This run uses the ASAP7 PDK with modified .lib files. The gates' delay, capacitance and power values were changed, so the results differ from those of the original ASAP7. The other PDK files (.lef, .gds, wire RC) are unchanged.

**config.mk**
```make
export PLATFORM = asap7
export DESIGN_NAME = cheri_branch_resolve_queue
export DESIGN_NICKNAME = d
export VERILOG_FILES = /design/src/rtl/cva6_cheri_pkg.sv /design/src/rtl/brq_compact.sv /design/src/rtl/cheri_branch_resolve_queue.sv
export SDC_FILE = /design/constraint.sdc
export NUM_CORES = 1
export LEC_CHECK = 0
export ABC_AREA = 1
export ABC_CLOCK_PERIOD_IN_PS = 350
export CAP_MARGIN = 20
export CORE_ASPECT_RATIO = 0.6
export CORE_MARGIN = 1
export CORE_UTILIZATION = 40
export CORNER = TC
export DETAILED_ROUTE_END_ITERATION = 8
export DONT_BUFFER_PORTS = 1
export GPL_TIMING_DRIVEN = 0
export PLACE_DENSITY = 0.63
export SLEW_MARGIN = 25
export SYNTH_ARGS = -nofsm -noshare
export SYNTH_HDL_FRONTEND = slang
export SYNTH_SLANG_ARGS = --single-unit
export TC_NLDM_LIB_FILES = /design/modified/asap7sc7p5t_AO_RVT_TT_nldm_211120.lib /design/modified/asap7sc7p5t_INVBUF_RVT_TT_nldm_220122.lib /design/modified/asap7sc7p5t_OA_RVT_TT_nldm_211120.lib /design/modified/asap7sc7p5t_SIMPLE_RVT_TT_nldm_211120.lib /design/modified/asap7sc7p5t_SEQ_RVT_TT_nldm_220123.lib
```
**constraint.sdc**
```tcl
# times in ps, capacitances in fF
create_clock -name clk_i -period 350 [get_ports clk_i]
set_input_delay 35 -clock clk_i [delete_from_list [all_inputs] [get_ports clk_i]]
set_output_delay 35 -clock clk_i [all_outputs]
set_load 0.5 [all_outputs]
```
**src/rtl/cva6_cheri_pkg.sv**
```systemverilog
// Shared CHERI types for the branch-resolve path: capability PCC, resolved-branch record,
// and the helper that strips a capability down to a plain address for legacy mode.
package cva6_cheri_pkg;

    localparam int unsigned BRQ_DEFAULT_DEPTH = 4;

    typedef enum logic [2:0] {
        NoCF,
        Branch,
        Jump,
        JumpR,
        Return
    } cf_t;

    typedef struct packed {
        logic        tag;
        logic [11:0] perms;
        logic [3:0]  otype;
        logic [27:0] bounds;
        logic [63:0] addr;
    } cap_pcc_t;

    typedef struct packed {
        logic        valid;
        logic [63:0] pc;
        cap_pcc_t    target_address;
        logic        is_mispredict;
        logic        is_taken;
        cf_t         cf_type;
    } bp_resolve_t;

    // Keep only the address so a legacy target can never look like a tagged capability.
    function automatic cap_pcc_t sanitize_cap_pcc_legacy(cap_pcc_t cap);
        cap_pcc_t mask;
        mask      = '0;
        mask.addr = '1;
        return cap & mask;
    endfunction

endpackage

```
**src/rtl/brq_compact.sv**
```systemverilog
// Compaction network for the resolve queue: each valid port gets the slot offset equal
// to the number of valid ports below it, so accepted records pack without gaps.
module brq_compact #(
    parameter int unsigned NR_PORTS = 2,
    parameter int unsigned OW       = $clog2(NR_PORTS + 1)
) (
    input  logic [NR_PORTS-1:0] i_valid,
    input  logic                i_en,
    output logic [NR_PORTS-1:0] o_we,
    output logic [OW-1:0]       o_offset [NR_PORTS],
    output logic [OW-1:0]       o_cnt
);

    logic [OW-1:0] w_prefixSum;

    always_comb begin
        w_prefixSum = '0;
        for (int i = 0; i < NR_PORTS; i++) begin
            o_offset[i] = w_prefixSum;
            w_prefixSum = w_prefixSum + OW'(i_valid[i]);
        end
        o_cnt = i_en ? w_prefixSum : '0;
        o_we  = i_valid & {NR_PORTS{i_en}};
    end

endmodule

```
**src/rtl/cheri_branch_resolve_queue.sv**
```systemverilog
// In-order queue of resolved CHERI branch records: accepts up to NR_PORTS compacted
// records per cycle and hands one per cycle to the frontend over valid/ready.
module cheri_branch_resolve_queue
    import cva6_cheri_pkg::*;
#(
    parameter int unsigned NR_PORTS = 2,
    parameter int unsigned DEPTH    = BRQ_DEFAULT_DEPTH,
    parameter bit          CAP_MODE = 1'b1
) (
    input  logic                         clk_i,
    input  logic                         rst_i,
    input  logic                         flush_i,
    input  bp_resolve_t                  resolved_branch_i [NR_PORTS],
    output logic                         in_ready_o,
    output bp_resolve_t                  resolved_branch_o,
    output logic                         out_valid_o,
    input  logic                         out_ready_i,
    output logic [$clog2(DEPTH+1)-1:0]   count_o,
    output logic                         mispredict_pending_o,
    output logic                         tag_fault_o,
    output logic                         overflow_o
);

    localparam int unsigned PW = $clog2(DEPTH);
    localparam int unsigned CW = $clog2(DEPTH + 1);
    localparam int unsigned OW = $clog2(NR_PORTS + 1);

    bp_resolve_t       r_mem [DEPTH];
    logic [DEPTH-1:0]  r_entryValid;
    logic [PW-1:0]     r_rdPtr;
    logic [PW-1:0]     r_wrPtr;
    logic [CW-1:0]     r_count;
    logic              r_overflow;

    logic [NR_PORTS-1:0] w_portValid;
    logic [NR_PORTS-1:0] w_we;
    logic [OW-1:0]       w_offset [NR_PORTS];
    logic [OW-1:0]       w_pushCnt;
    logic [PW-1:0]       w_wrIdx [NR_PORTS];
    bp_resolve_t         w_wrData [NR_PORTS];
    logic                w_inReady;
    logic                w_outValid;
    logic                w_pop;
    logic                w_drop;
    logic [DEPTH-1:0]    w_entryValidNext;
    logic                w_mispAny;
    bp_resolve_t         w_head;

    // Space is judged on the registered count alone, so a same-cycle pop never helps a push.
    assign w_inReady  = (r_count <= CW'(DEPTH - NR_PORTS));
    assign w_outValid = (r_count != '0);
    assign w_pop      = w_outValid & out_ready_i;
    assign w_drop     = (|w_portValid) & ~w_inReady;

    always_comb begin
        for (int i = 0; i < NR_PORTS; i++) begin
            w_portValid[i] = resolved_branch_i[i].valid;
            w_wrData[i]    = resolved_branch_i[i];
            if (!CAP_MODE) begin
                w_wrData[i].target_address = sanitize_cap_pcc_legacy(resolved_branch_i[i].target_address);
            end
            w_wrIdx[i] = r_wrPtr + PW'(w_offset[i]);
        end
    end

    brq_compact #(
        .NR_PORTS (NR_PORTS),
        .OW       (OW)
    ) u_compact (
        .i_valid  (w_portValid),
        .i_en     (w_inReady & ~flush_i & ~rst_i),
        .o_we     (w_we),
        .o_offset (w_offset),
        .o_cnt    (w_pushCnt)
    );

    always_ff @(posedge clk_i) begin
        for (int i = 0; i < NR_PORTS; i++) begin
            if (w_we[i]) begin
                r_mem[w_wrIdx[i]] <= w_wrData[i];
            end
        end
    end

    // Writes only ever land in free slots, so clearing the popped slot cannot collide.
    always_comb begin
        w_entryValidNext = r_entryValid;
        if (w_pop) begin
            w_entryValidNext[r_rdPtr] = 1'b0;
        end
        for (int i = 0; i < NR_PORTS; i++) begin
            if (w_we[i]) begin
                w_entryValidNext[w_wrIdx[i]] = 1'b1;
            end
        end
    end

    always_ff @(posedge clk_i) begin
        if (rst_i) begin
            r_count      <= '0;
            r_rdPtr      <= '0;
            r_wrPtr      <= '0;
            r_entryValid <= '0;
            r_overflow   <= 1'b0;
        end else if (flush_i) begin
            r_count      <= '0;
            r_rdPtr      <= '0;
            r_wrPtr      <= '0;
            r_entryValid <= '0;
        end else begin
            r_count      <= r_count + CW'(w_pushCnt) - CW'(w_pop);
            r_rdPtr      <= r_rdPtr + PW'(w_pop);
            r_wrPtr      <= r_wrPtr + PW'(w_pushCnt);
            r_entryValid <= w_entryValidNext;
            if (w_drop) begin
                r_overflow <= 1'b1;
            end
        end
    end

    always_comb begin
        w_mispAny = 1'b0;
        for (int i = 0; i < DEPTH; i++) begin
            w_mispAny = w_mispAny | (r_entryValid[i] & r_mem[i].is_mispredict);
        end
    end

    // Head is gated to zero when empty so reset leaves a clean, all-zero output record.
    always_comb begin
        w_head                  = r_mem[r_rdPtr];
        resolved_branch_o       = w_outValid ? w_head : '0;
        resolved_branch_o.valid = w_outValid;
    end

    assign tag_fault_o          = CAP_MODE ? (w_outValid & w_head.is_taken & ~w_head.target_address.tag) : 1'b0;
    assign in_ready_o           = w_inReady;
    assign out_valid_o          = w_outValid;
    assign count_o              = r_count;
    assign mispredict_pending_o = w_mispAny;
    assign overflow_o           = r_overflow;

endmodule

```
**asap7_excerpts/config.mk**
```make
# Excerpt of asap7/config.mk
# The design's config.mk overrides what is set with ?=.
export DONT_USE_CELLS          = *x1p*_ASAP7* *xp*_ASAP7*
export DONT_USE_CELLS          += SDF* ICG*
export IO_PLACER_H             ?= M4
export IO_PLACER_V             ?= M5
export MIN_ROUTING_LAYER       ?= M2
export MIN_CLK_ROUTING_LAYER   ?= M4
export MAX_ROUTING_LAYER       ?= M7
```
**asap7_excerpts/tech.lef**
```lef
# Excerpt of asap7/lef/asap7_tech_1x_201209.lef
LAYER M1
  TYPE ROUTING ;
  DIRECTION VERTICAL ;
  PITCH 0.036 ;
  WIDTH 0.018 ;
END M1
LAYER M2
  TYPE ROUTING ;
  DIRECTION HORIZONTAL ;
  WIDTH 0.018 ;
  PITCH 0.045 0.036 ;
END M2
LAYER M3
  TYPE ROUTING ;
  DIRECTION VERTICAL ;
  PITCH 0.036 ;
  WIDTH 0.018 ;
END M3
LAYER M4
  TYPE ROUTING ;
  DIRECTION HORIZONTAL ;
  PITCH 0.048 ;
  WIDTH 0.024 ;
END M4
LAYER M5
  TYPE ROUTING ;
  DIRECTION VERTICAL ;
  PITCH 0.048 ;
  WIDTH 0.024 ;
END M5
LAYER M6
  TYPE ROUTING ;
  DIRECTION HORIZONTAL ;
  PITCH 0.064 ;
  WIDTH 0.032 ;
END M6
LAYER M7
  TYPE ROUTING ;
  DIRECTION VERTICAL ;
  PITCH 0.064 ;
  WIDTH 0.032 ;
  TYPE ROUTING ;
  DIRECTION VERTICAL ;
END M7
# Excerpt of asap7/lef/asap7sc7p5t_28_R_1x_220121a.lef
SITE asap7sc7p5t
  CLASS CORE ;
  SIZE 0.054 BY 0.270 ;
END asap7sc7p5t
```
**asap7_excerpts/setRC.tcl**
```tcl
# Excerpt of asap7/setRC.tcl
# Resistance in kohm and capacitance in fF, per um of wire. Final timing uses extracted values instead.
set_layer_rc -layer M2 -resistance 4.62311E-02 -capacitance 1.84542E-01
set_layer_rc -layer M3 -resistance 3.63251E-02 -capacitance 1.53955E-01
set_layer_rc -layer M4 -resistance 2.03083E-02 -capacitance 1.89434E-01
set_layer_rc -layer M5 -resistance 1.93005E-02 -capacitance 1.71593E-01
set_layer_rc -layer M6 -resistance 1.18619E-02 -capacitance 1.76146E-01
set_layer_rc -layer M7 -resistance 1.25311E-02 -capacitance 1.47030E-01
set_wire_rc -signal -resistance 3.23151E-02 -capacitance 1.73323E-01
set_wire_rc -clock -resistance 5.13971E-02 -capacitance 1.44549E-01
```
**asap7_excerpts/modified/cells.lib**
```liberty
/* modified .lib: these are not the original PDK's values */
/* An excerpt, not the whole library; the values are the modified ones that the flow read. Cells:
   for some kinds of gate, the type with the most total area after synthesis (run 1). It also covers
   part of the worst setup path after synthesis (run 1). Some of that path's arcs have their delay
   table, with only the index points near the path's slews and loads. Of an arc's conditions, only
   those that set its delay on the path are kept. The other tables are samples, cut to their first
   index points. All files have the units and conditions of the first. Everything else is left out.
   */
/* /design/modified/asap7sc7p5t_AO_RVT_TT_nldm_211120.lib (modified) */
library (asap7sc7p5t_AO_RVT_TT_nldm_211120) {
  delay_model : table_lookup;
  capacitive_load_unit (1,ff);
  leakage_power_unit : "1pW";
  time_unit : "1ps";
  voltage_unit : "1V";
  nom_voltage : 0.7;
  lu_table_template (delay_template_7x7_x1) {
    variable_1 : input_net_transition;
    variable_2 : total_output_net_capacitance;
  }
  power_lut_template (power_template_7x7_x1) {
    variable_1 : input_transition_time;
    variable_2 : total_output_net_capacitance;
  }
  cell (AO21x1_ASAP7_75t_R) {
    area : 0.08748;
    leakage_power () {
      value : 240.239;
    }
    pin (Y) {
      direction : output;
      function : "(A1 * A2) + (B)";
      internal_power () {
        related_pin : "B";
        when : "(!A1 * !A2)";
        rise_power (power_template_7x7_x1) {
          index_1 ("5, 10, 20");
          index_2 ("0.72, 1.44");
          values ( \
            "0.121286, 0.126151", \
            "0.116294, 0.120884", \
            "0.111403, 0.115272" \
          );
        }
      }
    }
    pin (A1) {
      direction : input;
      capacitance : 0.483742;
    }
    pin (A2) {
      direction : input;
      capacitance : 0.495917;
    }
    pin (B) {
      direction : input;
      capacitance : 0.496541;
    }
  }
  cell (AOI21x1_ASAP7_75t_R) {
    area : 0.11664;
    pin (Y) {
      direction : output;
      function : "(!A1 * !B) + (!A2 * !B)";
      timing () {
        related_pin : "A2";
        timing_sense : negative_unate;
        timing_type : combinational;
        cell_rise (delay_template_7x7_x1) {
          index_1 ("20, 40");
          index_2 ("0.72, 1.44");
          values ( \
            "18.4924, 22.4923", \
            "23.1561, 27.9765" \
          );
        }
      }
    }
    pin (A1) {
      direction : input;
      capacitance : 0.967892;
    }
    pin (A2) {
      direction : input;
      capacitance : 0.838061;
    }
    pin (B) {
      direction : input;
      capacitance : 0.986902;
    }
  }
}
/* /design/modified/asap7sc7p5t_INVBUF_RVT_TT_nldm_220122.lib (modified) */
library (asap7sc7p5t_INVBUF_RVT_TT_nldm_211120) {
  lu_table_template (delay_template_7x7_x1) {
    variable_1 : input_net_transition;
    variable_2 : total_output_net_capacitance;
  }
  cell (BUFx2_ASAP7_75t_R) {
    area : 0.0729;
    leakage_power () {
      value : 252.388;
    }
    pin (Y) {
      direction : output;
      function : "A";
    }
    pin (A) {
      direction : input;
      capacitance : 0.470166;
    }
  }
  cell (BUFx3_ASAP7_75t_R) {
    area : 0.08748;
    pin (Y) {
      direction : output;
      function : "A";
      timing () {
        related_pin : "A";
        timing_sense : positive_unate;
        timing_type : combinational;
        cell_fall (delay_template_7x7_x1) {
          index_1 ("10, 20, 40");
          index_2 ("2.88, 5.76");
          values ( \
            "22.623, 26.756", \
            "26.66, 30.7701", \
            "33.6134, 37.8597" \
          );
        }
      }
    }
    pin (A) {
      direction : input;
      capacitance : 0.554039;
    }
  }
  cell (INVx1_ASAP7_75t_R) {
    area : 0.04374;
    leakage_power () {
      value : 58.8326;
    }
    pin (Y) {
      direction : output;
      function : "!A";
      timing () {
        related_pin : "A";
        timing_sense : negative_unate;
        timing_type : combinational;
        cell_fall (delay_template_7x7_x1) {
          index_1 ("20, 40");
          index_2 ("1.44, 2.88, 5.76");
          values ( \
            "18.724, 25.7624, 38.7758", \
            "24.9516, 34.4165, 49.0686" \
          );
        }
      }
    }
    pin (A) {
      direction : input;
      capacitance : 0.477345;
    }
  }
}
/* /design/modified/asap7sc7p5t_OA_RVT_TT_nldm_211120.lib (modified) */
library (asap7sc7p5t_OA_RVT_TT_nldm_211120) {
  lu_table_template (delay_template_7x7_x1) {
    variable_1 : input_net_transition;
    variable_2 : total_output_net_capacitance;
  }
  cell (OAI21x1_ASAP7_75t_R) {
    area : 0.11664;
    leakage_power () {
      value : 275.967;
    }
    pin (Y) {
      direction : output;
      function : "(!A1 * !A2) + (!B)";
      timing () {
        related_pin : "B";
        timing_sense : negative_unate;
        timing_type : combinational;
        when : "(!A1 * A2)";
        cell_fall (delay_template_7x7_x1) {
          index_1 ("20, 40");
          index_2 ("1.44, 2.88");
          values ( \
            "17.5574, 22.6664", \
            "22.7489, 29.3231" \
          );
        }
      }
    }
    pin (A1) {
      direction : input;
      capacitance : 0.94554;
    }
    pin (A2) {
      direction : input;
      capacitance : 0.809622;
    }
    pin (B) {
      direction : input;
      capacitance : 1.06309;
    }
  }
}
/* /design/modified/asap7sc7p5t_SIMPLE_RVT_TT_nldm_211120.lib (modified) */
library (asap7sc7p5t_SIMPLE_RVT_TT_nldm_211120) {
  lu_table_template (delay_template_7x7_x1) {
    variable_1 : input_net_transition;
    variable_2 : total_output_net_capacitance;
  }
  power_lut_template (power_template_7x7_x1) {
    variable_1 : input_transition_time;
    variable_2 : total_output_net_capacitance;
  }
  cell (AND2x2_ASAP7_75t_R) {
    area : 0.08748;
    leakage_power () {
      value : 190.228;
    }
    pin (Y) {
      direction : output;
      function : "(A * B)";
      timing () {
        related_pin : "A";
        timing_sense : positive_unate;
        timing_type : combinational;
        cell_rise (delay_template_7x7_x1) {
          index_1 ("5, 10, 20");
          index_2 ("1.44, 2.88, 5.76");
          values ( \
            "31.787, 37.6485, 47.8323", \
            "33.7684, 39.6122, 49.8353", \
            "37.5448, 43.3786, 53.5755" \
          );
        }
      }
    }
    pin (A) {
      direction : input;
      capacitance : 0.347995;
    }
    pin (B) {
      direction : input;
      capacitance : 0.378952;
    }
  }
  cell (FAx1_ASAP7_75t_R) {
    area : 0.20412;
    leakage_power () {
      value : 292.821;
    }
    pin (CON) {
      direction : output;
      function : "(!A * !B) + (!A * !CI) + (!B * !CI)";
      timing () {
        related_pin : "B";
        timing_sense : negative_unate;
        timing_type : combinational;
        when : "(!A * CI)";
        cell_rise (delay_template_7x7_x1) {
          index_1 ("10, 20, 40, 80");
          index_2 ("0.72, 1.44");
          values ( \
            "28.642, 36.2237", \
            "32.7226, 40.3757", \
            "40.816, 48.6056", \
            "53.1275, 63.4217" \
          );
        }
      }
    }
    pin (SN) {
      direction : output;
      function : "(A * B * !CI) + (A * !B * CI) + (!A * B * CI) + (!A * !B * !CI)";
    }
    pin (A) {
      direction : input;
      capacitance : 1.75388;
    }
    pin (B) {
      direction : input;
      capacitance : 1.91684;
    }
    pin (CI) {
      direction : input;
      capacitance : 1.43468;
    }
  }
  cell (NAND2x1_ASAP7_75t_R) {
    area : 0.08748;
    pin (Y) {
      direction : output;
      function : "(!A) + (!B)";
      timing () {
        related_pin : "B";
        timing_sense : negative_unate;
        timing_type : combinational;
        cell_fall (delay_template_7x7_x1) {
          index_1 ("10, 20, 40, 80, 160");
          index_2 ("0.72, 1.44, 2.88");
          values ( \
            "7.41079, 9.3498, 13.1172", \
            "9.29638, 11.929, 16.1486", \
            "11.7424, 15.3783, 21.0821", \
            "14.5428, 19.463, 27.3186", \
            "17.5359, 24.2247, 35.0033" \
          );
        }
      }
    }
    pin (A) {
      direction : input;
      capacitance : 0.70303;
    }
    pin (B) {
      direction : input;
      capacitance : 0.703135;
    }
  }
  cell (NAND3x1_ASAP7_75t_R) {
    area : 0.16038;
    leakage_power () {
      value : 177.819;
    }
    pin (Y) {
      direction : output;
      function : "(!A) + (!B) + (!C)";
      internal_power () {
        related_pin : "C";
        rise_power (power_template_7x7_x1) {
          index_1 ("5, 10");
          index_2 ("0.72, 1.44");
          values ( \
            "0.437834, 0.437791", \
            "0.429553, 0.431618" \
          );
        }
      }
    }
    pin (A) {
      direction : input;
      capacitance : 0.918442;
    }
    pin (B) {
      direction : input;
      capacitance : 0.894834;
    }
    pin (C) {
      direction : input;
      capacitance : 0.85768;
    }
  }
  cell (NOR2x1_ASAP7_75t_R) {
    area : 0.08748;
    leakage_power () {
      value : 137.045;
    }
    pin (Y) {
      direction : output;
      function : "(!A * !B)";
      timing () {
        related_pin : "B";
        timing_sense : negative_unate;
        timing_type : combinational;
        cell_rise (delay_template_7x7_x1) {
          index_1 ("10, 20");
          index_2 ("0.72, 1.44, 2.88");
          values ( \
            "11.7533, 15.4026, 22.2306", \
            "14.8563, 19.1485, 26.1638" \
          );
        }
      }
    }
    pin (A) {
      direction : input;
      capacitance : 0.821115;
    }
    pin (B) {
      direction : input;
      capacitance : 0.834088;
    }
  }
  cell (XNOR2x2_ASAP7_75t_R) {
    area : 0.16038;
    pin (Y) {
      direction : output;
      function : "(A * B) + (!A * !B)";
      timing () {
        related_pin : "B";
        timing_sense : negative_unate;
        timing_type : combinational;
        when : "!A";
        cell_fall (delay_template_7x7_x1) {
          index_1 ("20, 40, 80, 160");
          index_2 ("1.44, 2.88, 5.76");
          values ( \
            "48.5625, 53.1914, 60.7336", \
            "53.5455, 58.1683, 65.7043", \
            "60.6947, 65.2841, 72.797", \
            "70.7404, 75.3469, 82.8855" \
          );
        }
      }
    }
    pin (A) {
      direction : input;
      capacitance : 0.855936;
    }
    pin (B) {
      direction : input;
      capacitance : 0.827506;
    }
  }
  cell (XOR2x2_ASAP7_75t_R) {
    area : 0.16038;
    leakage_power () {
      value : 497.734;
    }
    pin (Y) {
      direction : output;
      function : "(A * !B) + (!A * B)";
    }
    pin (A) {
      direction : input;
      capacitance : 0.810337;
    }
    pin (B) {
      direction : input;
      capacitance : 0.855387;
    }
  }
}
/* /design/modified/asap7sc7p5t_SEQ_RVT_TT_nldm_220123.lib (modified) */
library (asap7sc7p5t_SEQ_RVT_TT_nldm_220123) {
  lu_table_template (delay_template_7x7) {
    variable_1 : input_net_transition;
    variable_2 : total_output_net_capacitance;
  }
  power_lut_template (passive_power_template_7x1) {
    variable_1 : input_transition_time;
  }
  cell (DFFHQNx1_ASAP7_75t_R) {
    area : 0.2916;
    leakage_power () {
      value : 287.171;
    }
    pin (QN) {
      direction : output;
      function : "IQN";
      timing () {
        related_pin : "CLK";
        timing_sense : non_unate;
        timing_type : rising_edge;
        cell_fall (delay_template_7x7) {
          index_1 ("5, 10");
          index_2 ("0.72, 1.44");
          values ( \
            "52.206, 58.2235", \
            "54.2056, 60.2215" \
          );
        }
      }
    }
    pin (CLK) {
      direction : input;
      capacitance : 0.370294;
      internal_power () {
        when : "(!D * !QN)";
        fall_power (passive_power_template_7x1) {
          index_1 ("5, 10");
          values ( \
            "0.550884, 0.547589" \
          );
        }
      }
    }
    pin (D) {
      direction : input;
      capacitance : 0.435881;
    }
    ff (IQN,IQNN) {
      clocked_on : "CLK";
      next_state : "!D";
    }
  }
}
```
# results with the modified .lib
## Cells and area after synthesis (run 1), for the excerpt's cell types

Cells by type:

| cell | number | total area (um^2) |
|---|---|---|
| DFFHQNx1 | 724 | 211.118 |
| NAND3x1 | 1269 | 203.522 |
| NAND2x1 | 928 | 81.181 |
| AO21x1 | 708 | 61.936 |
| INVx1 | 1099 | 48.070 |
| NOR2x1 | 543 | 47.502 |
| AOI21x1 | 356 | 41.524 |
| BUFx2 | 408 | 29.743 |
| BUFx3 | 58 | 5.074 |
| OAI21x1 | 10 | 1.166 |
| XOR2x2 | 2 | 0.321 |
| FAx1 | 1 | 0.204 |
| AND2x2 | 2 | 0.175 |
| XNOR2x2 | 1 | 0.160 |
| other types (16) | 225 | 34.598 |
| all cells | 6334 | 766.296 |

## Slew, load and delay along the worst setup path after synthesis (run 1)

Ideal clock, no wire load.

| launch | value |
|---|---|
| kind | reg2reg |
| launch clock arrival | 0.0 ps |

Arcs:

| cell | pins | edges | slew at the input (ps) | fanout | output load (fF) | arc delay (ps) |
|---|---|---|---|---|---|---|
| DFFHQNx1 | CLK->QN | rise->fall | 0.0 | 1 | 0.55 | 48.8 |
| BUFx3 | A->Y | fall->fall | 19.9 | 7 | 5.48 | 30.3 |
| NAND3x1 | C->Y | fall->rise | 18.7 | 8 | 5.48 | 35.2 |
| NAND2x1 | B->Y | rise->fall | 55.5 | 3 | 2.04 | 19.7 |
| INVx1 | A->Y | fall->rise | 23.7 | 1 | 1.06 | 19.9 |
| OAI21x1 | B->Y | rise->fall | 22.4 | 3 | 2.23 | 21.1 |
| AOI21x1 | A2->Y | fall->rise | 25.4 | 2 | 1.27 | 23.0 |
| INVx1 | A->Y | rise->fall | 27.1 | 1 | 1.92 | 23.5 |
| FAx1 | B->CON | fall->rise | 26.6 | 1 | 0.83 | 36.5 |
| XNOR2x2 | B->Y | rise->fall | 49.9 | 2 | 1.80 | 56.5 |
| NAND3x1 | C->Y | fall->rise | 17.0 | 1 | 0.70 | 16.8 |
| NAND2x1 | B->Y | rise->fall | 18.3 | 1 | 0.83 | 9.4 |
| NOR2x1 | B->Y | fall->rise | 11.3 | 1 | 0.44 | 10.7 |

| end of the path | value |
|---|---|
| data arrival time | 351.4 ps |
| required time | 326.5 ps |
| path slack | -24.9 ps |

# results with the modified .lib
==> qor.tcl, run 1 <==
set qor(status) {complete, but fails checks}
set qor(violations) {negative setup slack}
set qor(synthTopCellsByArea) {DFFHQNx1_ASAP7_75t_R 28%, NAND3x1_ASAP7_75t_R 27%, NAND2x1_ASAP7_75t_R 11%}
set qor(avgSynthCellArea_um2) 0.121
set qor(startpoint) {r_rdPtr[1]$_SDFF_PP0_}
set qor(gp_congestion) 0.606
set qor(clock_buffer_count_from_cts) 43
set qor(max_capacitance_violation_count) 0
set qor(clk_tree_root_cell) {BUFx16f_ASAP7_75t_R}
set qor(detail_route.wirelength_um) 26400
set qor(synth.top_cells.by_count) {1269 x NAND3x1_ASAP7_75t_R, 1099 x INVx1_ASAP7_75t_R, 928 x NAND2x1_ASAP7_75t_R}
set qor(drt-initial-drc-count) 985
set qor(clock-sinks) 724
set qor(synth_ff_type) {DFFHQNx1_ASAP7_75t_R}
set qor(detailroute.via_count) 64300
set qor(netlist_area_um2) 766
set qor(power.static_leakage_uw) 1.46
set qor(clock_tree_from_tritoncts) {done}
set qor(syn_nets) 6697
set qor(remaining_drc_errors) 0
set qor(antenna_cells_inserted) 0
set qor(core_region_area_mm2) 0.00190
set qor(worst_slack_ps) -74.4
set qor(worst_setup_path_end_kind) {output pin}
set qor(worstPathArrival_ps) 389
set qor(skew_final_ps) 8.14
set qor(grt_first_pass_wirelength_um) 36300
set qor(detail-route-antenna-nets) 0
set qor(report.final.slew_viol_count) 0
set qor(grt_setup_unrepaired) {true}
set qor(power.density_mw_per_mm2) 8620
set qor(final_core_utilization_pct) 49.9
set qor(yosys_register_bits) 724
set qor(num_rows) 125
set qor(timing.critical_path.from_type) {flop}
set qor(drt-wirelength-per-cell_um) 3.14
set qor(async_flop_share_pct) 0
set qor(chipWidth_um) 58.5
set qor(dp_slack_ps) -125
set qor(worst_skew_pair.late_latency_ps) 100
set qor(initial_standard_cell_utilization_of_the_core_pct) 40.2
set qor(yosysSeqAreaShare_pct) 27.6
set qor(r2r_start) {count_o[2]$_SDFF_PP0_}
set qor(cts_htree_levels) 2
set qor(worst_pin_slew_ps) 107
set qor(global_route_overflow) 0
set qor(ctsLongestPathBuffers) 3
set qor(fp.dieArea_mm2) 0.00210
set qor(timing.final.crit_share_pct) 121
set qor(worst-r2r-setup-slack_ps) -56
set qor(critical_path.slowest_cell) {DFFHQNx1_ASAP7_75t_R}
set qor(ys_warn_count) 1
set qor(synthMostInstantiatedCell) {NAND3x1_ASAP7_75t_R}
set qor(final_hold_viol_count) 0
set qor(critPathRequiredTime_ps) 315
set qor(crit_path_max_incr_delay_ps) 73
set qor(net_count_final) 8344
set qor(dp.final_hpwl_um) 17800
set qor(max_rail_drop_vdd_mv) 5.20
set qor(synthDistinctLibCells) 30
set qor(syn-instance-count) 6334
set qor(netlist.area_leader.share_pct) 27.6
set qor(yosysTopAreaCell) {DFFHQNx1_ASAP7_75t_R}
set qor(clk_pin_slew_ps) 17
set qor(ioPinCount) 549
set qor(fin_crit_ps) 424
set qor(grt_usage_pct) 14.4
set qor(list_of_cells_traversed_by_the_critical_path) {BUFx6f -> BUFx12f -> BUFx12f -> AO21x1 -> AO21x1 -> AOI21x1}
set qor(critical_path.max_fanout) 9
set qor(area_growth_pct) 24.1
set qor(timing.slew.headroom_pct) 66.6
set qor(worstHoldStart) {resolved_branch_i[10]}
set qor(via_count_of_the_first_global_routing_pass) 56400
set qor(die_h_um) 35.9
set qor(timing.setup.critical_path_class) {flop to output pin}
set qor(routed_via_density) 7.66
set qor(portBuffers) 0
set qor(setup_viol) 881
set qor(layout-drive-gt1-share_pct) 27.7
set qor(detailedRoute.firstPassIterationCount) 6
set qor(hold_class) {input port to flop}
set qor(grt_start_max_net_pins) 24
set qor(achievable-frequency_ghz) 2.36
[report_power, final]
part / switching, uW / total [uW] / internal, uW
sequential: 205 / 3250 / 3050
combinational: 1100 / 2250 / 1150
clock: 859 / 2690 / 1830
[kinds of logic (layout without fill, tap and decap cells)]
group	count (synthesis)	count (layout)	synth area share, %
flops	724	724	27.6
buf+inv	1598	3277	11.3
xor+xnor	3	3	0.0628
fa+ha+maj	1	1	0.0266
simple gates	2929	2929	47.3
compound gates	1079	1079	13.7
[final timing paths]
path                                                end  cells past startpoint
worst min register to register   r_mem[2][73]$_DFFE_PP_                      3
worst min-delay path             r_mem[2][10]$_DFFE_PP_                      5
worst max register to register  r_mem[0][151]$_DFFE_PP_                     11
worst max-delay path              resolved_branch_o[45]                      6
[state kept, by name, indices dropped and copies added (netlist names)]
signal / flops
r_mem: 712
r_rdPtr: 2
overflow_o: 1
count_o: 3
r_entryValid: 4
r_wrPtr: 2
[layout make-up]
| class | instances | area (um^2) |
|---|---|---|
| Clock buffer | 61 | 21.8 |
| Fill cell | 9254 | 953 |
| Tap cell | 377 | 11.0 |
| Multi-Input combinational cell | 4012 | 470 |
| Sequential cell | 724 | 211 |
| Buffer | 490 | 59.2 |
| Inverter | 1105 | 48.8 |
| Timing Repair Buffer | 1605 | 127 |
| Clock inverter | 16 | 2.33 |
[through the flow]
stage / std cells / setup TNS [ps] / cell area, um^2 / power, uW / hold WS, ps
floorplan: 6334 / 0 / 767 / 4740 / 40.1
global placement: 6711 / -57221 / 778 / 4970 / 41.0
detailed placement: 6711 / -59949 / 778 / 4990 / 41.2
CTS: 8247 / -21258 / 934 / 8120 / -15.2
global route: 8390 / -47937 / 951 / 8390 / -0.0473
finish: 8390 / -34290 / 951 / 8200 / 3.38
[critical path: cells and delay by family (launching register included)]
| kind | cells | cell delay, ps |
|---|---|---|
| buffers and inverters | 3 | 97 |
| AOI/OAI and AO/OA | 3 | 99 |
| DFF | 1 | 73 |
[routing by layer]
| layer | routed length [um] | vias up | part of all wire (%) | GRT usage [%] |
|---|---|---|---|---|
| M1 | - | 23200 | - | - |
| M2 | 10400 | 35200 | 39 | 36.2 |
| M3 | 11600 | 5116 | 44 | 27.0 |
| M4 | 3530 | 670 | 13 | 4.69 |
| M5 | 808 | 8 | 3.1 | 2.50 |
| M6 | 17 | 0 | 0.065 | 0 |
| M7 | 0 | - | 0 | 0 |
[cells in the final DEF (no fill, tap or decap), types with 2 or more instances in the layout]
cell,count
BUFx16f_ASAP7_75t_R,5
INVx3_ASAP7_75t_R,10
AOI21x1_ASAP7_75t_R,356
OAI21x1_ASAP7_75t_R,10
NAND2x2_ASAP7_75t_R,7
NAND2x1_ASAP7_75t_R,924
OA21x2_ASAP7_75t_R,2
BUFx5_ASAP7_75t_R,2
DFFHQNx1_ASAP7_75t_R,724
BUFx12f_ASAP7_75t_R,113
BUFx24_ASAP7_75t_R,40
BUFx4f_ASAP7_75t_R,45
BUFx10_ASAP7_75t_R,2
CKINVDCx5p33_ASAP7_75t_R,2
BUFx2_ASAP7_75t_R,1677
XOR2x2_ASAP7_75t_R,2
BUFx3_ASAP7_75t_R,151
INVx6_ASAP7_75t_R,3
INVx4_ASAP7_75t_R,2
NOR3x1_ASAP7_75t_R,175
AO21x2_ASAP7_75t_R,3
INVx5_ASAP7_75t_R,5
CKINVDCx6p67_ASAP7_75t_R,2
NAND3x2_ASAP7_75t_R,12
BUFx4_ASAP7_75t_R,9
AO21x1_ASAP7_75t_R,705
INVx1_ASAP7_75t_R,1094
BUFx6f_ASAP7_75t_R,100
NAND3x1_ASAP7_75t_R,1260
NOR2x1_ASAP7_75t_R,542
INVx2_ASAP7_75t_R,3
BUFx8_ASAP7_75t_R,12
NOR2x2_ASAP7_75t_R,6
[repair_timing]
item | in CTS | in global routing
pin swaps | 55 | 66
endpoints found under the hold margin | 723 | 169
endpoints found under the setup margin | 892 | 877
gates cloned | 31 | 16
setup buffers | 56 | 17
hold buffers | 1375 | 111
resized for setup | 649 | 112
No activity file was read; power rests on OpenSTA's default activity.
==> run 2, diff against run 1 <==
--- a/config.mk
+++ b/config.mk
@@ -10,12 +10,12 @@
 export CAP_MARGIN = 20
 export CORE_ASPECT_RATIO = 0.6
 export CORE_MARGIN = 1
-export CORE_UTILIZATION = 40
+export CORE_UTILIZATION = 35
 export CORNER = TC
 export DETAILED_ROUTE_END_ITERATION = 8
 export DONT_BUFFER_PORTS = 1
 export GPL_TIMING_DRIVEN = 0
-export PLACE_DENSITY = 0.63
+export PLACE_DENSITY = 0.57
 export SLEW_MARGIN = 25
 export SYNTH_ARGS = -nofsm -noshare
 export SYNTH_HDL_FRONTEND = slang
# results with the modified .lib
==> qor.tcl, run 2 (synthesis results as in run 1) <==
set qor(worst_pin_slew_ps) 125 ;# +17.9 ps
set qor(switching_share_pct) 26.2 ;# -0.15 points
set qor(mostFrequentLayoutCell) {BUFx2_ASAP7_75t_R}
set qor(grt_util_m2_pct) 32.3 ;# -3.9 points
set qor(violations) {negative setup slack}
set qor(p_sw_uw) 2170 ;# +0.47%
set qor(chipWidth_um) 62.4 ;# +6.7%
set qor(cellInternalPower_uw) 6110 ;# +1.2%
set qor(timing.slew.headroom_pct) 61.0 ;# -5.6 points
set qor(timing.critical_path.from_type) {flop}
set qor(hold_class) {input port to flop}
set qor(detail-route-antenna-nets) 0 ;# unchanged
set qor(skew_final_ps) 9.03 ;# +0.885 ps
set qor(largest_register_ff_count) 712 ;# unchanged
set qor(reg2reg_depth) 11 ;# unchanged
set qor(ctsLongestPathBuffers) 3 ;# unchanged
set qor(worst_setup_path_end_kind) {output pin}
set qor(setup_viol) 862 ;# -2.2%
set qor(net_count_final) 8455 ;# +1.3%
set qor(clock_buffer_count_from_cts) 44 ;# +2.3%
set qor(list_of_cells_traversed_by_the_critical_path) {BUFx3 -> BUFx12f -> BUFx12f -> BUFx12f -> BUFx12f -> AO21x1 -> AO21x1 -> AOI21x1}
set qor(comb_power_share_pct) 28.1 ;# +0.6 points
set qor(grt_most_used_layer) {M2}
set qor(detailroute.via_count) 63600 ;# -1.0%
set qor(clock-sinks) 724 ;# unchanged
set qor(num_rows) 133 ;# +6.4%
set qor(r2r_start) {count_o[2]$_SDFF_PP0_}
set qor(commonest_cells_after_routing_fill_and_taps_aside) {1783 x BUFx2_ASAP7_75t_R, 1266 x NAND3x1_ASAP7_75t_R, 1092 x INVx1_ASAP7_75t_R}
set qor(worstPathArrival_ps) 395 ;# +6 ps
set qor(grt_start_max_net_pins) 24 ;# unchanged
set qor(die_h_um) 38.2 ;# +6.5%
set qor(drt-initial-drc-count) 1018 ;# +3.4%
set qor(final_core_utilization_pct) 44.3 ;# -5.6 points
set qor(detail_route.wirelength_um) 27000 ;# +2.4%
set qor(worst_skew_pair.late_latency_ps) 98 ;# -2 ps
set qor(critical_path.max_fanout) 6 ;# -3
set qor(critPathRequiredTime_ps) 315 ;# about the same
set qor(power.static_leakage_uw) 1.47 ;# +0.68%
set qor(cts_htree_levels) 2 ;# unchanged
set qor(initial_standard_cell_utilization_of_the_core_pct) 35.3 ;# -4.9 points
set qor(antenna_cells_inserted) 0 ;# unchanged
set qor(worstHoldStart) {resolved_branch_i[133]}
set qor(clock_tree_from_tritoncts) {done}
set qor(dp.final_hpwl_um) 18600 ;# +4.2%
set qor(critical_path.slowest_cell) {DFFHQNx1_ASAP7_75t_R}
set qor(layout-drive-gt1-share_pct) 28.6 ;# +0.93 points
set qor(core_region_area_mm2) 0.00217 ;# +14%
set qor(power.density_mw_per_mm2) 8620 ;# about the same
set qor(clk_tree_root_cell) {BUFx16f_ASAP7_75t_R}
set qor(status) {complete, but fails checks}
set qor(clk_pin_slew_ps) 17 ;# about the same
set qor(fp.dieArea_mm2) 0.00239 ;# +14%
set qor(max_capacitance_violation_count) 0 ;# unchanged
set qor(share_of_total_power_in_the_clock_network_pct) 32.7 ;# about the same
set qor(final_hold_viol_count) 0 ;# unchanged
set qor(achievable-frequency_ghz) 2.33 ;# -1.3%
set qor(totalPowerFinal_uw) 8280 ;# +1.0%
set qor(drt-wirelength-per-cell_um) 3.17 ;# +0.83%
set qor(fin_crit_ps) 430 ;# +5.66 ps
set qor(whs_endpoint) {r_mem[2][133]$_DFFE_PP_}
set qor(grt_setup_unrepaired) {true}
set qor(timing.rr.end) {r_mem[1][171]$_DFFE_PP_}
set qor(final.hold.worst_slack_ps) 5.99 ;# +2.61 ps
set qor(timing.final.crit_share_pct) 123 ;# +1.6 points
set qor(report.final.slew_viol_count) 0 ;# unchanged
set qor(worst-r2r-setup-slack_ps) -67 ;# -11 ps
set qor(grt_first_pass_wirelength_um) 36800 ;# +1.2%
set qor(global_route_overflow) 0 ;# unchanged
set qor(ioPinCount) 549 ;# unchanged
set qor(grt_usage_pct) 12.8 ;# -1.6 points
set qor(via_count_of_the_first_global_routing_pass) 56000 ;# -0.76%
set qor(critical-path-top-cell-by-count) {BUFx12f_ASAP7_75t_R}
set qor(portBuffers) 0 ;# unchanged
set qor(power.sequential.fraction_pct) 39.2 ;# -0.5 points
set qor(use_m3_pct) 24.3 ;# -2.7 points
set qor(routed_via_density) 7.46 ;# -2.6%
set qor(crit_path_max_incr_delay_ps) 64 ;# -9 ps
set qor(detailedRoute.firstPassIterationCount) 5 ;# -1
set qor(remaining_drc_errors) 0 ;# unchanged
set qor(area_growth_pct) 25.4
set qor(timing.setup.critical_path_class) {flop to output pin}
set qor(max_rail_drop_vdd_mv) 4.48 ;# -14%
set qor(groute.layer.m4.usage_pct) 3.37 ;# -1.3 points
set qor(gp_congestion) 0.603 ;# -0.51%
set qor(hold_path_depth) 5 ;# unchanged
set qor(worst_slack_ps) -80.1 ;# -5.66 ps
[run 2: repair_timing]
item	CTS	global route
resized for setup	486	298
hold buffers	1378	183
setup buffers	45	63
cloned	29	29
pin swaps	59	52
hold endpoints to repair	723	286
setup endpoints to repair	893	895
[run 2: final cells by class]
| class | count | area, um^2 |
|---|---|---|
| plain buffers | 484 | 57.2 |
| fillers | 10600 | 1210 |
| inverters | 1105 | 48.9 |
| well taps | 401 | 11.7 |
| clock buffers | 63 | 21.8 |
| multi-input cells | 4012 | 470 |
| clock inverters | 14 | 2.13 |
| repair buffers | 1721 | 138 |
| flip-flops and latches | 724 | 211 |
[run 2: worst max-delay path by stage]
stage                                      from                      to  slack [ps]  depth (start not counted)
after floorplan           count_o[1]$_SDFF_PP0_   count_o[2]$_SDFF_PP0_           2                         12
after global routing      count_o[1]$_SDFF_PP0_  resolved_branch_o[118]        -104                          7
after global placement    r_wrPtr[0]$_SDFF_PP0_  r_mem[3][68]$_DFFE_PP_        -136                          8
final                     r_rdPtr[1]$_SDFF_PP0_   resolved_branch_o[35]         -80                          8
after detailed placement  r_wrPtr[0]$_SDFF_PP0_  r_mem[3][76]$_DFFE_PP_        -136                          8
after CTS                 count_o[2]$_SDFF_PP0_  resolved_branch_o[117]         -95                          7
[run 2: layer usage]
| layer | vias up | wire [um] |
|---|---|---|
| M1 | 23500 | - |
| M2 | 34900 | 11200 |
| M3 | 4531 | 12000 |
| M4 | 688 | 2890 |
| M5 | 2 | 885 |
| M6 | 0 | 0 |
| M7 | - | 0 |
[run 2: through the flow]
step / cell area [um^2] / setup WS (ps) / std cells / TNS [ps]
6_report: 961 / -80.1 / 8524 / -33760
5_1_grt: 961 / -104 / 8524 / -48442
4_1_cts: 929 / -95.2 / 8265 / -45322
3_5_place_dp: 778 / -136 / 6737 / -60353
3_3_place_gp: 778 / -136 / 6735 / -63474
2_1_floorplan: 767 / 1.71 / 6334 / 0
[run 2: worst max-delay path: cells and delay by family (launching register included)]
kind | cells | cell delay [ps]
buffers and inverters | 5 | 121
DFF | 1 | 64
AOI/OAI and AO/OA | 3 | 100
[run 2: power by group through the flow]
stage	Clock, uW	Combinational, uW	Sequential (uW)
after floorplan	0	1440	3300
after global placement	0	1650	3330
after detailed placement	0	1660	3330
after CTS	2710	2210	3250
after global routing	2790	2430	3270
final	2710	2330	3250
==> run 3, diff against run 2 <==
--- a/config.mk
+++ b/config.mk
@@ -10,12 +10,12 @@
 export CAP_MARGIN = 20
 export CORE_ASPECT_RATIO = 0.6
 export CORE_MARGIN = 1
-export CORE_UTILIZATION = 35
+export CORE_UTILIZATION = 55
 export CORNER = TC
 export DETAILED_ROUTE_END_ITERATION = 8
 export DONT_BUFFER_PORTS = 1
 export GPL_TIMING_DRIVEN = 0
-export PLACE_DENSITY = 0.57
+export PLACE_DENSITY = 0.8
 export SLEW_MARGIN = 25
 export SYNTH_ARGS = -nofsm -noshare
 export SYNTH_HDL_FRONTEND = slang
# results with the modified .lib
==> qor.tcl, run 3 (synthesis results as in run 1) <==
set qor(largest_register_ff_count) 712 ;# unchanged
set qor(timing.final.crit_share_pct) 118 ;# -5.3 points
set qor(report.final.slew_viol_count) 0 ;# unchanged
set qor(status) {complete, but fails checks}
set qor(list_of_cells_traversed_by_the_critical_path) {BUFx6f -> BUFx12f -> BUFx4f -> AO21x1 -> AO21x1 -> AOI21x1}
set qor(timing.setup.critical_path_class) {flop to output pin}
set qor(clock_buffer_count_from_cts) 41 ;# -6.8%
set qor(hold_class) {input port to flop}
set qor(dp_slack_ps) -105 ;# +30.6 ps
set qor(drt-wirelength-per-cell_um) 3.08 ;# -2.7%
set qor(final_hold_viol_count) 0 ;# unchanged
set qor(critical_path.slowest_cell) {DFFHQNx1_ASAP7_75t_R}
set qor(layout-drive-gt1-share_pct) 25.7 ;# -3.0 points
set qor(reg2reg_depth) 10 ;# -1
set qor(final.hold.worst_slack_ps) 2.52 ;# -3.47 ps
set qor(placed_cells_incl_taps) 6600 ;# -2.0%
set qor(power.static_leakage_uw) 1.30 ;# -12%
set qor(worst_setup_path_end_kind) {output pin}
set qor(achievable-frequency_ghz) 2.43 ;# +4.5%
set qor(core_region_area_mm2) 0.00138 ;# -36%
set qor(grt_start_max_net_pins) 25 ;# +4.2%
set qor(fp.dieArea_mm2) 0.00155 ;# -35%
set qor(detail_route.wirelength_um) 24900 ;# -7.9%
set qor(cp.buffers_inverters) 3 ;# -2
set qor(stdcell_area_um2) 911 ;# -5.2%
set qor(worst_skew_pair.late_latency_ps) 96 ;# -3 ps
set qor(dp.final_hpwl_um) 16300 ;# -12%
set qor(worstSetupPathDepth) 6 ;# -2
set qor(grt_usage_pct) 18.3 ;# +5.5 points
set qor(die_h_um) 30.9 ;# -19%
set qor(worst_slack_ps) -61.7 ;# +18.4 ps
set qor(skew_final_ps) 10.5 ;# +1.49 ps
set qor(clock-sinks) 724 ;# unchanged
set qor(detailedRoute.firstPassIterationCount) 8 ;# +3
set qor(commonest_cells_after_routing_fill_and_taps_aside) {1613 x BUFx2_ASAP7_75t_R, 1268 x NAND3x1_ASAP7_75t_R, 1094 x INVx1_ASAP7_75t_R}
set qor(worst_pin_slew_ps) 105 ;# -19.5 ps
set qor(routed_via_density) 8.00 ;# +7.1%
set qor(critical_path.max_fanout) 10 ;# +4
set qor(timing.critical_path.from_type) {flop}
set qor(remaining_drc_errors) 0 ;# unchanged
set qor(clk_pin_slew_ps) 20 ;# +3 ps
set qor(clk_tree_root_cell) {BUFx16f_ASAP7_75t_R}
set qor(hold_path_depth) 5 ;# unchanged
set qor(detailroute.via_count) 64600 ;# +1.4%
set qor(portBuffers) 0 ;# unchanged
set qor(mostFrequentLayoutCell) {BUFx2_ASAP7_75t_R}
set qor(max_rail_drop_vdd_mv) 7.23 ;# +61%
set qor(chipWidth_um) 50.2 ;# -20%
set qor(area_growth_pct) 18.9
set qor(timing.critical_path.max_delay_family) {buffers and inverters}
set qor(setup_viol) 770 ;# -11%
set qor(drt-initial-drc-count) 1201 ;# +18%
set qor(layout.cells.non_filler) 8073 ;# -5.3%
set qor(ctsLongestPathBuffers) 3 ;# unchanged
set qor(ioPinCount) 549 ;# unchanged
set qor(crit_path_max_incr_delay_ps) 74 ;# +10 ps
set qor(antenna_cells_inserted) 0 ;# unchanged
set qor(global_route_overflow) 0 ;# unchanged
set qor(num_rows) 106 ;# -20%
set qor(critPathRequiredTime_ps) 315 ;# about the same
set qor(detail-route-antenna-nets) 0 ;# unchanged
set qor(clock_tree_from_tritoncts) {done}
set qor(cts_htree_levels) 2 ;# unchanged
set qor(post_dp_cell_area_um2) 774 ;# -0.54%
set qor(max_capacitance_violation_count) 0 ;# unchanged
set qor(totalPowerFinal_uw) 7990 ;# -3.6%
set qor(worstPathArrival_ps) 377 ;# -18 ps
set qor(initial_standard_cell_utilization_of_the_core_pct) 55.6 ;# +20 points
set qor(timing.slew.headroom_pct) 67.1 ;# +6.1 points
set qor(grt_setup_unrepaired) {true}
set qor(critical-path-top-cell-by-count) {AO21x1_ASAP7_75t_R}
set qor(violations) {negative setup slack}
set qor(via_count_of_the_first_global_routing_pass) 58000 ;# +3.6%
set qor(power.density_mw_per_mm2) 8770 ;# +1.7%
set qor(grt_first_pass_wirelength_um) 35200 ;# -4.2%
set qor(layout.filler_cells) 5776 ;# -45%
set qor(fin_crit_ps) 412 ;# -18.4 ps
set qor(net_count_final) 8141 ;# -3.7%
set qor(gp_congestion) 0.619 ;# +2.6%
-- run 3: cell count changes in the layout (fill, tap and decap cells not counted), sizes merged --
cell,delta
BUF,-316
-- run 3: cell type report --
| type | count | area, um^2 | share of cell area [%] |
|---|---|---|---|
| Clock buffer | 58 | 20.3 | 2.23 |
| Tap cell | 266 | 7.76 | 0.852 |
| Buffer | 493 | 47.4 | 5.20 |
| Multi-Input combinational cell | 4012 | 469 | 51.5 |
| Timing Repair Buffer | 1401 | 105 | 11.5 |
| Inverter | 1105 | 48.7 | 5.35 |
| Clock inverter | 14 | 2.22 | 0.243 |
| Sequential cell | 724 | 211 | 23.2 |
-- run 3: repair_timing --
action | in CTS | in global routing
setup buffers | 8 | 29
cloned | 5 | 8
endpoints found under the setup margin | 867 | 889
hold buffers | 1338 | 13
resized for setup | 285 | 70
hold endpoints to repair | 723 | 16
pin swaps | 15 | 13
-- run 3: final timing paths --
| kind | startpoint | endpoint | slack [ps] |
|---|---|---|---|
| worst max-delay path | r_rdPtr[1]$_SDFF_PP0_ | resolved_branch_o[161] | -62 |
| worst min-delay path | resolved_branch_i[197] | r_mem[3][18]$_DFFE_PP_ | 3 |
| worst max register to register | count_o[2]$_SDFF_PP0_ | r_mem[1][139]$_DFFE_PP_ | -43 |
| worst min register to register | r_mem[2][127]$_DFFE_PP_ | r_mem[2][127]$_DFFE_PP_ | 74 |
-- run 3: tightest hold or removal path, delay by kind of cell --
family | cells | cell delay (ps)
buf+inv | 3 | 63
simple gates | 2 | 21
-- run 3: metrics by stage --
| stage | setup TNS [ps] | util [%] |
|---|---|---|
| final | -18952 | 66.2 |
| after global routing | -29862 | 66.2 |
| after detailed placement | -42653 | 56.2 |
| after CTS | -25949 | 65.6 |
| after global placement | -41112 | 56.2 |
| after floorplan | 0 | - |
-- run 3: power by group --
group,total (uW),switching [uW],internal (uW),leakage [uW]
Combinational,2180,1100,1080,1.04
Clock,2550,833,1710,0.0622
Sequential,3260,212,3050,0.204
-- run 3: layer usage --
| layer | routed length [um] | GRT usage (%) | part of all wire (%) |
|---|---|---|---|
| M7 | 4 | 0 | 0.016 |
| M6 | 4 | 0 | 0.016 |
| M5 | 1240 | 5.08 | 5.0 |
| M4 | 4550 | 8.26 | 18 |
| M3 | 11200 | 35.2 | 45 |
| M2 | 7900 | 41.2 | 32 |
